$ cat config.mk
export PLATFORM = asap7
export DESIGN_NAME = phase_sequencer
export DESIGN_NICKNAME = d
export VERILOG_FILES = /design/src/rtl/phase_pkg.sv /design/src/rtl/mem_wait_timer.sv /design/src/rtl/phase_sequencer.sv
export SDC_FILE = /design/constraint.sdc
export NUM_CORES = 1
export LEC_CHECK = 0
export ABC_CLOCK_PERIOD_IN_PS = 362
export BUFFER_PORTS_ARGS = -buffer_cell BUFx4_ASAP7_75t_R
export CAP_MARGIN = 10
export CORE_UTILIZATION = 52
export CORNER = TC
export CTS_CLUSTER_SIZE = 20
export DETAILED_ROUTE_END_ITERATION = 10
export PLACE_DENSITY = 0.78
export SLEW_MARGIN = 10
export SYNTH_ARGS = -nofsm -noshare
export SYNTH_HDL_FRONTEND = slang
export SYNTH_SLANG_ARGS = --single-unit
export TNS_END_PERCENT = 100
$ cat constraint.sdc
# times in ps, capacitances in fF
create_clock -name clk -period 362 [get_ports clk]
set_clock_uncertainty 5 [all_clocks]
set_input_delay 18.1 -clock clk [delete_from_list [all_inputs] [get_ports clk]]
set_output_delay 18.1 -clock clk [all_outputs]
set_load 5 [all_outputs]
$ cat src/rtl/phase_pkg.sv
// ---------------------------------------------------------------------------
// phase_pkg
// Shared definitions for the phase sequencer: state encodings (also driven
// out on the `phase` port), the phase width and the default MEM_WAIT limit.
// ---------------------------------------------------------------------------
package phase_pkg;

    localparam int PHASE_W          = 3;
    localparam int MEM_WAIT_MAX_DEF = 15;

    typedef enum logic [PHASE_W-1:0] {
        ST_IDLE     = 3'd0,
        ST_IF       = 3'd1,
        ST_ID       = 3'd2,
        ST_ALU      = 3'd3,
        ST_MEM      = 3'd4,
        ST_MEM_WAIT = 3'd5,
        ST_RB       = 3'd6,
        ST_HALTED   = 3'd7
    } phase_e;

endpackage

$ cat src/rtl/mem_wait_timer.sv
// ---------------------------------------------------------------------------
// mem_wait_timer
// Counts the cycles spent in MEM_WAIT and flags the cycle in which the
// count reaches MEM_WAIT_MAX.
//
// Ports:
//   clk      in   master clock
//   rst_n    in   asynchronous active-low reset (count -> 0)
//   clear    in   zero the count (asserted during the MEM cycle)
//   enable   in   advance the count (asserted during MEM_WAIT cycles)
//   expired  out  combinational; high in the MEM_WAIT cycle whose increment
//                 brings the count to MEM_WAIT_MAX, so the FSM spends exactly
//                 MEM_WAIT_MAX cycles in MEM_WAIT before the forced exit
// ---------------------------------------------------------------------------
module mem_wait_timer #(
    parameter int MEM_WAIT_MAX = 15,
    parameter int WAIT_W       = 8
) (
    input  logic clk,
    input  logic rst_n,
    input  logic clear,
    input  logic enable,
    output logic expired
);

    localparam logic [WAIT_W-1:0] MAX_C = WAIT_W'(MEM_WAIT_MAX);
    localparam logic [WAIT_W-1:0] ONE_C = WAIT_W'(1);

    logic [WAIT_W-1:0] count_q;
    logic [WAIT_W-1:0] count_d;
    logic [WAIT_W-1:0] count_inc;

    assign count_inc = count_q + ONE_C;

    always_comb begin
        count_d = count_q;
        if (clear) begin
            count_d = '0;
        end else if (enable) begin
            count_d = count_inc;
        end
    end

    // Compare the post-increment value: the first MEM_WAIT cycle sees
    // count_q = 0, so the MEM_WAIT_MAX-th cycle is the one that expires.
    assign expired = enable && !clear && (count_inc == MAX_C);

    always_ff @(posedge clk or negedge rst_n) begin
        if (!rst_n) begin
            count_q <= '0;
        end else begin
            count_q <= count_d;
        end
    end

endmodule

$ cat src/rtl/phase_sequencer.sv
// ---------------------------------------------------------------------------
// phase_sequencer
// Generates the five phase strobes (IF, ID, ALU, MEM, RB/BR) for the
// multi-cycle control unit from one master clock. MEM is skipped for
// non-memory instructions and stretched by wait states until mem_ready or
// a MEM_WAIT_MAX timeout. Once halt is seen the sequencer parks in HALTED
// until reset.
//
// Optional feature (macro PHASE_SEQ_PERF_EN): adds cycle_cnt / instr_cnt
// performance counters.
//
// Ports:
//   clk          in   master clock
//   rst_n        in   asynchronous active-low reset
//   run          in   keep issuing instructions (sampled in IDLE and RB)
//   halt         in   halt request (sampled in ALU and RB)
//   mem_access   in   instruction is a load/store (sampled in ALU)
//   mem_ready    in   memory done (sampled in MEM and MEM_WAIT)
//   IF_clk .. RB_BR_clk  out  registered one-hot phase strobes
//   phase        out  current state encoding
//   instr_done   out  pulse coincident with RB_BR_clk
//   halted       out  high while in HALTED
//   mem_timeout  out  sticky, set on a forced MEM_WAIT exit
//   cycle_cnt    out  (PHASE_SEQ_PERF_EN) active cycles, frozen in IDLE/HALTED
//   instr_cnt    out  (PHASE_SEQ_PERF_EN) completed instructions
// ---------------------------------------------------------------------------
module phase_sequencer
    import phase_pkg::*;
#(
    parameter int MEM_WAIT_MAX = MEM_WAIT_MAX_DEF,
    parameter int WAIT_W       = 8,
    parameter int CNT_W        = 32
) (
    input  logic               clk,
    input  logic               rst_n,
    input  logic               run,
    input  logic               halt,
    input  logic               mem_access,
    input  logic               mem_ready,
    output logic               IF_clk,
    output logic               ID_clk,
    output logic               ALU_clk,
    output logic               MEM_clk,
    output logic               RB_BR_clk,
    output logic [PHASE_W-1:0] phase,
    output logic               instr_done,
    output logic               halted,
    output logic               mem_timeout
`ifdef PHASE_SEQ_PERF_EN
    ,
    output logic [CNT_W-1:0]   cycle_cnt,
    output logic [CNT_W-1:0]   instr_cnt
`endif
);

    phase_e state_q;
    phase_e state_d;

    logic if_q;
    logic id_q;
    logic alu_q;
    logic mem_q;
    logic rb_q;
    logic done_q;
    logic halted_q;
    logic timeout_q;

    logic timer_expired;
    logic timeout_set;

    mem_wait_timer #(
        .MEM_WAIT_MAX (MEM_WAIT_MAX),
        .WAIT_W       (WAIT_W)
    ) u_timer (
        .clk     (clk),
        .rst_n   (rst_n),
        .clear   (state_q == ST_MEM),
        .enable  (state_q == ST_MEM_WAIT),
        .expired (timer_expired)
    );

    always_comb begin
        state_d = state_q;
        unique case (state_q)
            ST_IDLE:     state_d = run ? ST_IF : ST_IDLE;
            ST_IF:       state_d = ST_ID;
            ST_ID:       state_d = ST_ALU;
            ST_ALU: begin
                if (halt)            state_d = ST_HALTED;
                else if (mem_access) state_d = ST_MEM;
                else                 state_d = ST_RB;
            end
            ST_MEM:      state_d = mem_ready ? ST_RB : ST_MEM_WAIT;
            ST_MEM_WAIT: state_d = (mem_ready || timer_expired) ? ST_RB : ST_MEM_WAIT;
            ST_RB: begin
                if (halt)      state_d = ST_HALTED;
                else if (!run) state_d = ST_IDLE;
                else           state_d = ST_IF;
            end
            ST_HALTED:   state_d = ST_HALTED;
            default:     state_d = ST_IDLE;
        endcase
    end

    // A completed memory access on the expiry cycle is not a timeout.
    assign timeout_set = (state_q == ST_MEM_WAIT) && !mem_ready && timer_expired;

    // Outputs are decoded from the next state and registered, so each strobe
    // rises together with the state it belongs to and stays glitch-free.
    always_ff @(posedge clk or negedge rst_n) begin
        if (!rst_n) begin
            state_q   <= ST_IDLE;
            if_q      <= 1'b0;
            id_q      <= 1'b0;
            alu_q     <= 1'b0;
            mem_q     <= 1'b0;
            rb_q      <= 1'b0;
            done_q    <= 1'b0;
            halted_q  <= 1'b0;
            timeout_q <= 1'b0;
        end else begin
            state_q   <= state_d;
            if_q      <= (state_d == ST_IF);
            id_q      <= (state_d == ST_ID);
            alu_q     <= (state_d == ST_ALU);
            mem_q     <= (state_d == ST_MEM);
            rb_q      <= (state_d == ST_RB);
            done_q    <= (state_d == ST_RB);
            halted_q  <= (state_d == ST_HALTED);
            timeout_q <= timeout_q | timeout_set;
        end
    end

    assign IF_clk      = if_q;
    assign ID_clk      = id_q;
    assign ALU_clk     = alu_q;
    assign MEM_clk     = mem_q;
    assign RB_BR_clk   = rb_q;
    assign instr_done  = done_q;
    assign halted      = halted_q;
    assign mem_timeout = timeout_q;
    assign phase       = state_q;

`ifdef PHASE_SEQ_PERF_EN
    logic [CNT_W-1:0] cycle_cnt_q;
    logic [CNT_W-1:0] instr_cnt_q;

    always_ff @(posedge clk or negedge rst_n) begin
        if (!rst_n) begin
            cycle_cnt_q <= '0;
            instr_cnt_q <= '0;
        end else begin
            if (state_q != ST_IDLE && state_q != ST_HALTED) begin
                cycle_cnt_q <= cycle_cnt_q + CNT_W'(1);
            end
            // instr_done is never high in HALTED, so this freezes there too.
            if (done_q) begin
                instr_cnt_q <= instr_cnt_q + CNT_W'(1);
            end
        end
    end

    assign cycle_cnt = cycle_cnt_q;
    assign instr_cnt = instr_cnt_q;
`endif

endmodule

-- Word-level counts from Yosys, hierarchy flattened
Index checks and enable logic that the tools add are counted.
W data, S select, Z words.
- bitwise gates (word level): 1
- add/subtract/negate cells: 1
- muxes and demuxes: 9
- eq/ne operators: 14
- reductions and logical operators: 9
- operator list (kind ; number):
    $pmux W3 S8 ; 1
    $eq A3 B3 Y1 const B ; 7
    $mux W8 ; 2
    $eq A3 B2 Y1 const B ; 4
    $add A8 B1 Y8 const B ; 1
    $eq A8 B4 Y1 const B ; 1
    $mux W2 ; 4
    $eq A3 B1 Y1 const B ; 2
    $logic_and A1 B1 Y1 ; 4
    $logic_not A3 Y1 ; 1
    $mux W3 ; 1
    $logic_not A1 Y1 ; 2
    $reduce_bool A2 Y1 ; 1
    $logic_or A1 B1 Y1 ; 1
    $mux W1 ; 1
    $or A1 B1 Y1 ; 1
- register bits: 18
- input bits: 6
- word-level logic and storage cells: 43
- output and inout bits: 11

-- Longest topological paths before layout
Gate-level depths: netlist of the first run.
- depth in word-level cells: 8
- depth in mapped cells: 6
- depth with buffers taken out: 5

-- By module
Synthesis of the first run repeated with hierarchy kept, for this count alone.
- cell total of the unflattened synthesis: 105
- area, all modules: 15.528 um^2
- by module, submodules not included (module ; times used ; area each (um^2) ; seq. area each (um^2) ; cells each):
    phase_sequencer ; 1 ; 8.136 ; 3.791 ; 54
    mem_wait_timer ; 1 ; 7.392 ; 3.033 ; 51

-- Least setup slack after synthesis of the first run
No wires, ideal clock.
- kind: reg2reg
- start point: register u_timer.count_q[0]
- end point: register done_q, in the netlist instr_done
- required time: 335.2 ps
- data arrival time: 259.6 ps
- path buffers: 1
- setup time: 21.8 ps
- setup slack: 75.6 ps
- clock period less this slack: 286.4 ps
- stages on the path, launching flop included: 7
- cells stage by stage: DFFASRHQNx1 -> BUFx6f -> OR5x1 -> XNOR2x2 -> AND3x2 -> AO21x1 -> AND4x2
- word-level cells in the longest chain between the ends: 7
- ends and longest elaborated chain (what ; RTL line ; source):
    start: declaration ; mem_wait_timer.sv:29 ; logic [WAIT_W-1:0] count_q;
    start signal: assignment ; mem_wait_timer.sv:52 ; count_q <= count_d;
    $add A8 B1 Y8 ; mem_wait_timer.sv:33 ; assign count_inc = count_q + ONE_C;
    $eq A8 B4 Y1 ; mem_wait_timer.sv:46 ; assign expired = enable && !clear && (count_inc == MAX_C);
    $logic_and A1 B1 Y1 ; mem_wait_timer.sv:46 ;
    $logic_or A1 B1 Y1 ; phase_sequencer.sv:94 ; ST_MEM_WAIT: state_d = (mem_ready || timer_expired) ? ST_RB : ST_MEM_WAIT;
    $mux W2 ; phase_sequencer.sv:94 ;
    $pmux W3 S8 ; phase_sequencer.sv:84 ; unique case (state_q)
    $eq A3 B3 Y1 ; phase_sequencer.sv:128 ; done_q <= (state_d == ST_RB);
    end signal: assignment ; phase_sequencer.sv:128 ;
    end: declaration ; phase_sequencer.sv:64 ; logic done_q;
No other way between the ends.
A chain may end at the register's enable or synchronous reset.

-- Worst setup path in the final report of the first run
- start point: register state_q[2], in the netlist phase[2]
- end point: register done_q, in the netlist instr_done
- word-level cells in the longest chain between the ends: 8
- elaborated cells between the ends (all ways): 15
- classes of those cells: eq/ne: 8; mux: 2; reduce/logical: 5
- ends and longest elaborated chain (what ; RTL line ; source):
    start: declaration ; phase_sequencer.sv:56 ; phase_e state_q;
    start signal: assignment ; phase_sequencer.sv:122 ; state_q <= state_d;
    $eq A3 B3 Y1 ; phase_sequencer.sv:77, phase_sequencer.sv:84 ;
    $logic_not A1 Y1 ; mem_wait_timer.sv:46 ;
    $logic_and A1 B1 Y1 (2 in series) ; mem_wait_timer.sv:46 ;
    $logic_or A1 B1 Y1 ; phase_sequencer.sv:94 ;
    $mux W2 ; phase_sequencer.sv:94 ;
    $pmux W3 S8 * ; phase_sequencer.sv:84 ;
    $eq A3 B3 Y1 * ; phase_sequencer.sv:128 ;
Mark *: on every way between the ends. The rest lies on a longest branch, timed or not.

==> flow_results.xml, run 1 <==
<?xml version="1.0" encoding="UTF-8"?>
<metrics>
  <group name="timing">
    <metric name="tightestPinTransition" unit="ps">114</metric>
    <metric name="timing_hold_violations_final" unit="">0</metric>
    <metric name="layout_worst_path_cycle_share" unit="%">84.6</metric>
    <metric name="timing.final.crit_period" unit="ps">306</metric>
    <metric name="postLayoutSetupSlackWorst" unit="ps">55.9</metric>
    <metric name="post_route_setup_tns" unit="ps">0</metric>
    <metric name="slew_viol_final" unit="">0</metric>
    <metric name="setup_viol" unit="">0</metric>
    <metric name="whs" unit="ps">5.20</metric>
    <metric name="max_freq" unit="MHz">3270</metric>
    <metric name="grt_setup_unrepaired" unit="">false</metric>
    <metric name="maxSlewHeadroom" unit="%">64.5</metric>
  </group>
  <group name="route">
    <metric name="route.layer.m2.wl" unit="µm">100</metric>
    <metric name="m4WireLength" unit="µm">24</metric>
    <metric name="drt-wirelength-per-cell" unit="µm">1.48</metric>
    <metric name="dr_wl_m3" unit="µm">137</metric>
    <metric name="drtPass1Iterations" unit="">2</metric>
    <metric name="routed_wirelength" unit="µm">272</metric>
    <metric name="detail_route.vias_per_cell" unit="">5.96</metric>
    <metric name="drc" unit="">0</metric>
    <metric name="initialDrtViolationCount" unit="">39</metric>
    <metric name="ant_nets" unit="">0</metric>
    <metric name="vias" unit="">1096</metric>
  </group>
  <group name="critical_path">
    <metric name="ff2ff_path_depth" unit="">5</metric>
    <metric name="critical_path_required" unit="ps">390</metric>
    <metric name="critical_path_sink_type" unit="">flop</metric>
    <metric name="critical-path-slowest-cell" unit="">DFFASRHQNx1</metric>
    <metric name="worst_ep_arrival_time" unit="ps">334</metric>
    <metric name="crit_type" unit="">flop to flop</metric>
    <metric name="cp_cell_sequence" unit="">INVx11 -&gt; AND4x1 -&gt; AND5x2 -&gt; AO21x1 -&gt; AND4x2</metric>
    <metric name="timing.critical_path.from_type" unit="">flop</metric>
    <metric name="crit_path_max_incr_delay" unit="ps">110</metric>
    <metric name="cp_max_fo" unit="">8</metric>
  </group>
  <group name="layout">
    <metric name="final_area" unit="µm²">19.1</metric>
    <metric name="utilization" unit="%">68.8</metric>
    <metric name="final_layout_size_suffix_gt1_share" unit="%">29.5</metric>
    <metric name="sequential_cell_area" unit="µm²">6.82</metric>
    <metric name="final_net_count" unit="">153</metric>
    <metric name="antenna-diode-count" unit="">0</metric>
    <metric name="synthToLayoutAreaGrowth" unit="%">22.4</metric>
    <metric name="fillerInstances" unit="">156</metric>
    <metric name="multi_input_gate_area_in_the_final_layout" unit="µm²">6.59</metric>
  </group>
  <group name="grt">
    <metric name="maximum_number_of_pins_on_one_net_before_global_route_repair" unit="">19</metric>
    <metric name="wire_length_of_the_first_global_routing_pass" unit="µm">457</metric>
    <metric name="grt_use_total" unit="%">6.19</metric>
    <metric name="grt_pass1_vias" unit="">1007</metric>
    <metric name="globalRouteOverflowTotal" unit="">0</metric>
  </group>
  <group name="clock_network">
    <metric name="clock_insertion_delay_at_the_later_pin_of_the_skew_report" unit="ps">46</metric>
    <metric name="number_of_h_tree_levels" unit="">1</metric>
    <metric name="clock_path_buffers" unit="">2</metric>
    <metric name="cts_made_buffers" unit="">3</metric>
    <metric name="clock_sink_count" unit="">18</metric>
    <metric name="cts.clk_slew.worst_paths" unit="ps">33</metric>
    <metric name="number_of_instances_resized_during_post_cts_repair" unit="">0</metric>
    <metric name="tritoncts_clock_tree" unit="">built</metric>
    <metric name="clock-root-buffer" unit="">BUFx2</metric>
    <metric name="cts_setup_buffers" unit="">0</metric>
  </group>
  <group name="synthesis">
    <metric name="synth_simple_gate_area_share" unit="%">20.9</metric>
    <metric name="synthTopCellsByArea" unit="">DFFASRHQNx1 (44%), OAI21x1 (7.5%), AO21x1 (5.1%), INVx1 (5.1%), OR3x1 (3.9%)</metric>
    <metric name="ys.warnings.count" unit="">1</metric>
    <metric name="synth_top_area_cell" unit="">DFFASRHQNx1</metric>
    <metric name="mappedNetlistArea" unit="µm²">15.6</metric>
    <metric name="synth.yosys.seq_area_share" unit="%">43.8</metric>
    <metric name="synth.lib_cells_used.distinct" unit="">33</metric>
    <metric name="synth_compound_gate_area_share" unit="%">19.6</metric>
    <metric name="synth_comb_area_leader" unit="">simple AND/OR/NAND/NOR gates</metric>
    <metric name="ys_ff_latch" unit="">18</metric>
    <metric name="synth_fa_ha_area_share" unit="%">0.843</metric>
    <metric name="synth_top_area_share" unit="%">43.8</metric>
    <metric name="synth_cells" unit="">108</metric>
    <metric name="syn-mean-instance-area" unit="µm²">0.144</metric>
    <metric name="post_synth_xor_area_fraction" unit="%">1.03</metric>
  </group>
  <group name="die">
    <metric name="coreArea" unit="µm²">27.7</metric>
    <metric name="fp.dieH" unit="µm">7.47</metric>
    <metric name="floorplan.rows" unit="">19</metric>
    <metric name="io-pin-count" unit="">17</metric>
    <metric name="die_w" unit="µm">7.47</metric>
    <metric name="die_area" unit="µm²">55.8</metric>
    <metric name="start_util" unit="%">56.2</metric>
  </group>
  <group name="run">
    <metric name="max_cap_check_violation_count" unit="">0</metric>
  </group>
  <group name="power_and_ir_drop">
    <metric name="max-vdd-ir-drop" unit="V">0.00836</metric>
    <metric name="power_per_cell_area" unit="mW/mm²">16800</metric>
    <metric name="power.leakage" unit="µW">0.0138</metric>
  </group>
  <group name="place">
    <metric name="placement.setup.worst_slack" unit="ps">59.6</metric>
    <metric name="globalplace.congestion" unit="">0.517</metric>
    <metric name="post-dp-hpwl" unit="µm">202</metric>
    <metric name="dpl-instance-area" unit="µm²">18.3</metric>
    <metric name="io_buffer_count" unit="">16</metric>
  </group>
  <group name="min_path">
    <metric name="timing.hold.worst.class" unit="">input port to asynchronous set/reset pin</metric>
  </group>
  <group name="status">
    <metric name="outcome" unit="">finished, final reports clean</metric>
  </group>
</metrics>
[per-stage QoR]
step	power [µW]	cells
after global placement	282	175
after detailed placement	285	175
final	321	184
after floorplan	266	125
after CTS	321	184
after global routing	332	184
[final timing paths]
check                                                  to  slack [ps]                      startpoint
min in group clk                        MEM_clk$_DFF_PN0_           6                      mem_access
hold reg to reg            u_timer.count_q[7]$_DFFE_PN0P_          51  u_timer.count_q[7]$_DFFE_PN0P_
max in group asynchronous  u_timer.count_q[5]$_DFFE_PN0P_         322                           rst_n
hold / removal                           IF_clk$_DFF_PN0_           5                           rst_n
setup reg to reg                     instr_done$_DFF_PN0_          56              phase[2]$_DFF_PN0_
setup / recovery                     instr_done$_DFF_PN0_          56              phase[2]$_DFF_PN0_
[cells in the mapped netlist, drive strengths merged]
cell,instances
INV,20
DFFASRHQN,18
AO21,10
OAI21,10
BUF,7
OR3,7
AND2,4
AND3,4
AND4,3
AOI21,3
NAND2,3
OR4,3
AO22,2
NOR2,2
OR2,2
OR5,2
AND5,1
AO32,1
MAJ,1
NOR3,1
OA211,1
OAI22,1
TIEHI,1
XNOR2,1
[layout make-up]
class                      count  area share (%)
sequential                    18            35.8
multi-input combinational     62            34.6
tie                           18            4.13
tap                           38            5.81
clock buffer                   4            2.07
timing repair buffer          24            11.9
inverter                      20            5.74
[kinds of logic (layout without fill, tap and decap cells)]
logic type	after synthesis	after routing
adder cells (fa/ha/maj)	1	1
AO/OA/AOI/OAI	28	28
XOR/XNOR	1	1
other	1	18
buffers and inverters	27	48
AND/OR/NAND/NOR	32	32
flip-flops	18	18
[flip-flops by register name, summed over array words and instances (netlist names)]
signal	cells
u_timer.count_q	8
phase	3
ALU_clk	1
ID_clk	1
IF_clk	1
MEM_clk	1
halted	1
instr_done	1
mem_timeout	1
[per-layer routing]
metal / part of all wire, % / vias to the layer above / GRT usage, %
M1: - / 421 / -
M5: 3.7 / 0 / 2.37
M3: 50 / 81 / 12.4
M2: 37 / 578 / 14.0
M4: 8.8 / 16 / 1.45
M7: 0 / - / 0
M6: 0 / 0 / 0
[report_power, final]
group | total (µW) | internal [µW] | switching, µW
logic | 173 | 77.0 | 95.6
registers | 112 | 84.0 | 27.5
clock network | 36.4 | 17.8 | 18.7
[timing repair]
action / CTS / global route
endpoints found under the hold margin: 20 / 0
endpoints found under the setup margin: 0 / 0
hold buffers: 5 / 0
[placed cells by master (no fill, tap or decap), types with 3 or more instances in the layout]
master	n
AOI21x1	3
DFFASRHQNx1	18
INVx1	18
AO21x1	9
TIEHIx1	18
BUFx3	3
NAND2x1	3
OAI21x1	10
BUFx2	8
OR3x1	7
AND3x1	3
BUFx4	16
OR4x1	3
AND2x2	4
[worst max-delay path: cells and delay by family, from the launching register on]
| family | cells | cell delay [ps] |
|---|---|---|
| simple gates | 3 | 125 |
| compound gates | 1 | 31 |
| buf+inv | 1 | 20 |
| flops | 1 | 110 |
Power figures use the tool's default switching activity.
==> inputs of run 2 (changes only) <==
--- a/config.mk
+++ b/config.mk
@@ -5,14 +5,14 @@
 export SDC_FILE = /design/constraint.sdc
 export NUM_CORES = 1
 export LEC_CHECK = 0
-export ABC_CLOCK_PERIOD_IN_PS = 362
+export ABC_CLOCK_PERIOD_IN_PS = 260
 export BUFFER_PORTS_ARGS = -buffer_cell BUFx4_ASAP7_75t_R
 export CAP_MARGIN = 10
-export CORE_UTILIZATION = 52
+export CORE_UTILIZATION = 51
 export CORNER = TC
 export CTS_CLUSTER_SIZE = 20
 export DETAILED_ROUTE_END_ITERATION = 10
-export PLACE_DENSITY = 0.78
+export PLACE_DENSITY = 0.79
 export SLEW_MARGIN = 10
 export SYNTH_ARGS = -nofsm -noshare
 export SYNTH_HDL_FRONTEND = slang
==> constraint.sdc (replaced) <==
# times in ps, capacitances in fF
create_clock -name clk -period 260 [get_ports clk]
set_clock_uncertainty 5 [all_clocks]
set_input_delay 13 -clock clk [delete_from_list [all_inputs] [get_ports clk]]
set_output_delay 13 -clock clk [all_outputs]
set_load 5 [all_outputs]
==> run 2 against run 1 <==
The flow now finishes with violations (negative setup slack). Non-clock buffer count increased by 20. Maximum frequency rose by 13%. Die area grew 1.4%. Power rose by 55%. Count of clock-buffer cells in the layout down 1. First-iteration DRC count decreased by 64%. Hold slack lost 2.0 ps. Via count rose by 9.2%. Largest cell class unchanged.
==> flow_results.xml, run 2 (synthesis gave the netlist of run 1 again) <==
<?xml version="1.0" encoding="UTF-8"?>
<metrics>
  <group name="critical_path">
    <metric name="cp_max_fo" unit="">3</metric>
    <metric name="crit_path_max_incr_delay" unit="ps">72</metric>
    <metric name="path_delay_family" unit="">simple AND/OR/NAND/NOR gates</metric>
    <metric name="critical-path-slowest-cell" unit="">DFFASRHQNx1</metric>
    <metric name="timing.critical_path.from_type" unit="">flop</metric>
    <metric name="critical_path_sink_type" unit="">flop</metric>
    <metric name="critical_path_required" unit="ps">283</metric>
    <metric name="crit_type" unit="">flop to flop</metric>
    <metric name="worstPathBufferInverterCount" unit="">1</metric>
    <metric name="worst_ep_arrival_time" unit="ps">294</metric>
    <metric name="cp_cell_sequence" unit="">OR4x1 -&gt; BUFx3 -&gt; OAI21x1 -&gt; AND3x4 -&gt; AO21x1 -&gt; AND4x2</metric>
  </group>
  <group name="timing">
    <metric name="slew_viol_final" unit="">0</metric>
    <metric name="postLayoutSetupSlackWorst" unit="ps">-10.5</metric>
    <metric name="grt_setup_unrepaired" unit="">true</metric>
    <metric name="whs" unit="ps">3.19</metric>
    <metric name="maxSlewHeadroom" unit="%">74.9</metric>
    <metric name="setup_viol" unit="">3</metric>
    <metric name="post_route_setup_tns" unit="ps">-24.1</metric>
    <metric name="layout_worst_path_cycle_share" unit="%">104</metric>
    <metric name="tightestPinTransition" unit="ps">80.2</metric>
    <metric name="max_freq" unit="MHz">3700</metric>
    <metric name="timing.final.crit_period" unit="ps">271</metric>
    <metric name="timing_hold_violations_final" unit="">0</metric>
  </group>
  <group name="layout">
    <metric name="antenna-diode-count" unit="">0</metric>
    <metric name="synthToLayoutAreaGrowth" unit="%">35.0</metric>
    <metric name="final_layout_size_suffix_gt1_share" unit="%">38.2</metric>
    <metric name="fillerInstances" unit="">149</metric>
    <metric name="layout.cells.most_common_list" unit="">BUFx3 (20), DFFASRHQNx1 (18), TIEHIx1 (18), INVx1 (18), BUFx4 (16)</metric>
    <metric name="final_net_count" unit="">173</metric>
    <metric name="largest-register" unit="">u_timer.count_q</metric>
    <metric name="layout_commonest_cell" unit="">BUFx3</metric>
    <metric name="final_area" unit="µm²">21.0</metric>
    <metric name="finalNonFillerCells" unit="">205</metric>
    <metric name="largest_register_ff_count" unit="">8</metric>
  </group>
  <group name="grt">
    <metric name="globalRouteOverflowTotal" unit="">0</metric>
    <metric name="maximum_number_of_pins_on_one_net_before_global_route_repair" unit="">19</metric>
    <metric name="wire_length_of_the_first_global_routing_pass" unit="µm">496</metric>
    <metric name="grt_use_total" unit="%">6.75</metric>
    <metric name="grt_pass1_vias" unit="">1150</metric>
  </group>
  <group name="power_and_ir_drop">
    <metric name="fraction_of_power_consumed_by_sequential_logic" unit="%">27.5</metric>
    <metric name="power.clock.fraction" unit="%">7.5</metric>
    <metric name="switching_share" unit="%">42.7</metric>
    <metric name="max-vdd-ir-drop" unit="V">0.0117</metric>
    <metric name="power.leakage" unit="µW">0.0173</metric>
    <metric name="internal_power" unit="µW">284</metric>
    <metric name="power_per_cell_area" unit="mW/mm²">23600</metric>
    <metric name="power.net_switching" unit="µW">212</metric>
    <metric name="power.share.combinational" unit="%">65.0</metric>
  </group>
  <group name="clock_network">
    <metric name="clock_sink_count" unit="">18</metric>
    <metric name="cts_made_buffers" unit="">3</metric>
    <metric name="clock_path_buffers" unit="">2</metric>
    <metric name="number_of_h_tree_levels" unit="">1</metric>
    <metric name="tritoncts_clock_tree" unit="">built</metric>
    <metric name="clock-root-buffer" unit="">BUFx2</metric>
    <metric name="clock_insertion_delay_at_the_later_pin_of_the_skew_report" unit="ps">45</metric>
    <metric name="cts.clk_slew.worst_paths" unit="ps">31</metric>
  </group>
  <group name="die">
    <metric name="floorplan.rows" unit="">20</metric>
    <metric name="coreArea" unit="µm²">29.5</metric>
    <metric name="fp.dieH" unit="µm">7.53</metric>
    <metric name="die_w" unit="µm">7.53</metric>
    <metric name="start_util" unit="%">52.9</metric>
    <metric name="io-pin-count" unit="">17</metric>
    <metric name="die_area" unit="µm²">56.6</metric>
  </group>
  <group name="route">
    <metric name="ant_nets" unit="">0</metric>
    <metric name="m4WireLength" unit="µm">29</metric>
    <metric name="initialDrtViolationCount" unit="">14</metric>
    <metric name="drt-wirelength-per-cell" unit="µm">1.45</metric>
    <metric name="drc" unit="">0</metric>
    <metric name="detail_route.vias_per_cell" unit="">5.84</metric>
    <metric name="route.layer.m2.wl" unit="µm">91</metric>
    <metric name="vias" unit="">1197</metric>
    <metric name="drtPass1Iterations" unit="">2</metric>
    <metric name="dr_wl_m3" unit="µm">166</metric>
    <metric name="routed_wirelength" unit="µm">297</metric>
  </group>
  <group name="min_path">
    <metric name="timing.hold.worst.class" unit="">input port to flop</metric>
  </group>
  <group name="place">
    <metric name="post-dp-hpwl" unit="µm">230</metric>
    <metric name="globalplace.congestion" unit="">0.477</metric>
    <metric name="io_buffer_count" unit="">16</metric>
    <metric name="dpl-instance-area" unit="µm²">20.3</metric>
    <metric name="numPlacedInstances" unit="">196</metric>
  </group>
  <group name="status">
    <metric name="outcome" unit="">finished with violations</metric>
    <metric name="failed_checks" unit="">negative setup slack</metric>
  </group>
  <group name="run">
    <metric name="max_cap_check_violation_count" unit="">0</metric>
  </group>
</metrics>
## run 2: cell count changes in the layout (fill, tap and decap cells not counted)
cell	delta
NAND2x1	-1
BUFx6f	+3
AND3x4	+1
BUFx8	-1
AND3x2	-1
BUFx3	+17
NAND2x2	+1
## run 2: routing by layer
metal / vias up / share of wire (%) / global-route usage (%)
M5: 0 / 3.4 / 2.28
M4: 13 / 9.8 / 1.44
M2: 645 / 31 / 13.8
M6: 0 / 0 / 0
M3: 79 / 56 / 15.2
M1: 460 / - / -
M7: - / 0 / 0
## run 2: area by class of cell
class	instances	area (µm²)	share of cell area, %
inverters	20	1.09	5.20
multi-input cells	62	6.75	32.1
flip-flops and latches	18	6.82	32.5
tie cells	18	0.787	3.74
clock buffers	3	0.219	1.04
repair buffers	44	4.18	19.9
well taps	40	1.17	5.55
## run 2: worst min-delay path: stages
cell and delay [ps]:
BUFx4 22, INVx1 7, OR5x1 21, INVx1 8
## run 2: timing repair
action / CTS / global route
resized for setup: 0 / 1
hold endpoints to repair: 21 / 0
setup buffers: 1 / 0
endpoints found under the setup margin: 2 / 4
pin swaps: 3 / 0
hold buffers: 5 / 0
## run 2: power groups by stage
stage	registers, µW	clock network (µW)	logic [µW]
floorplan	142	0	232
global placement	139	0	312
detailed placement	139	0	317
CTS	136	36.4	320
global route	138	38.5	335
finish	136	37.0	322
## run 2: final timing paths
| kind | depth (start not counted) | from | slack, ps | endpoint |
|---|---|---|---|---|
| setup / recovery | 6 | u_timer.count_q[2]$_DFFE_PN0P_ | -11 | instr_done$_DFF_PN0_ |
| hold reg to reg | 1 | u_timer.count_q[7]$_DFFE_PN0P_ | 50 | u_timer.count_q[7]$_DFFE_PN0P_ |
| setup reg to reg | 6 | u_timer.count_q[2]$_DFFE_PN0P_ | -11 | instr_done$_DFF_PN0_ |
| min in group asynchronous | 3 | rst_n | 4 | u_timer.count_q[5]$_DFFE_PN0P_ |
| max in group asynchronous | 3 | rst_n | 223 | phase[0]$_DFF_PN0_ |
| hold / removal | 4 | mem_access | 3 | MEM_clk$_DFF_PN0_ |
## run 2: stage by stage
step | setup WS [ps] | total power [µW] | utilization (%)
6_report | -10.5 | 495 | 71.4
5_1_grt | -17.5 | 511 | 71.4
4_1_cts | -8.25 | 493 | 71.2
3_5_place_dp | -7.62 | 456 | 68.9
3_3_place_gp | -4.36 | 451 | 68.9
2_1_floorplan | -22.6 | 374 | -
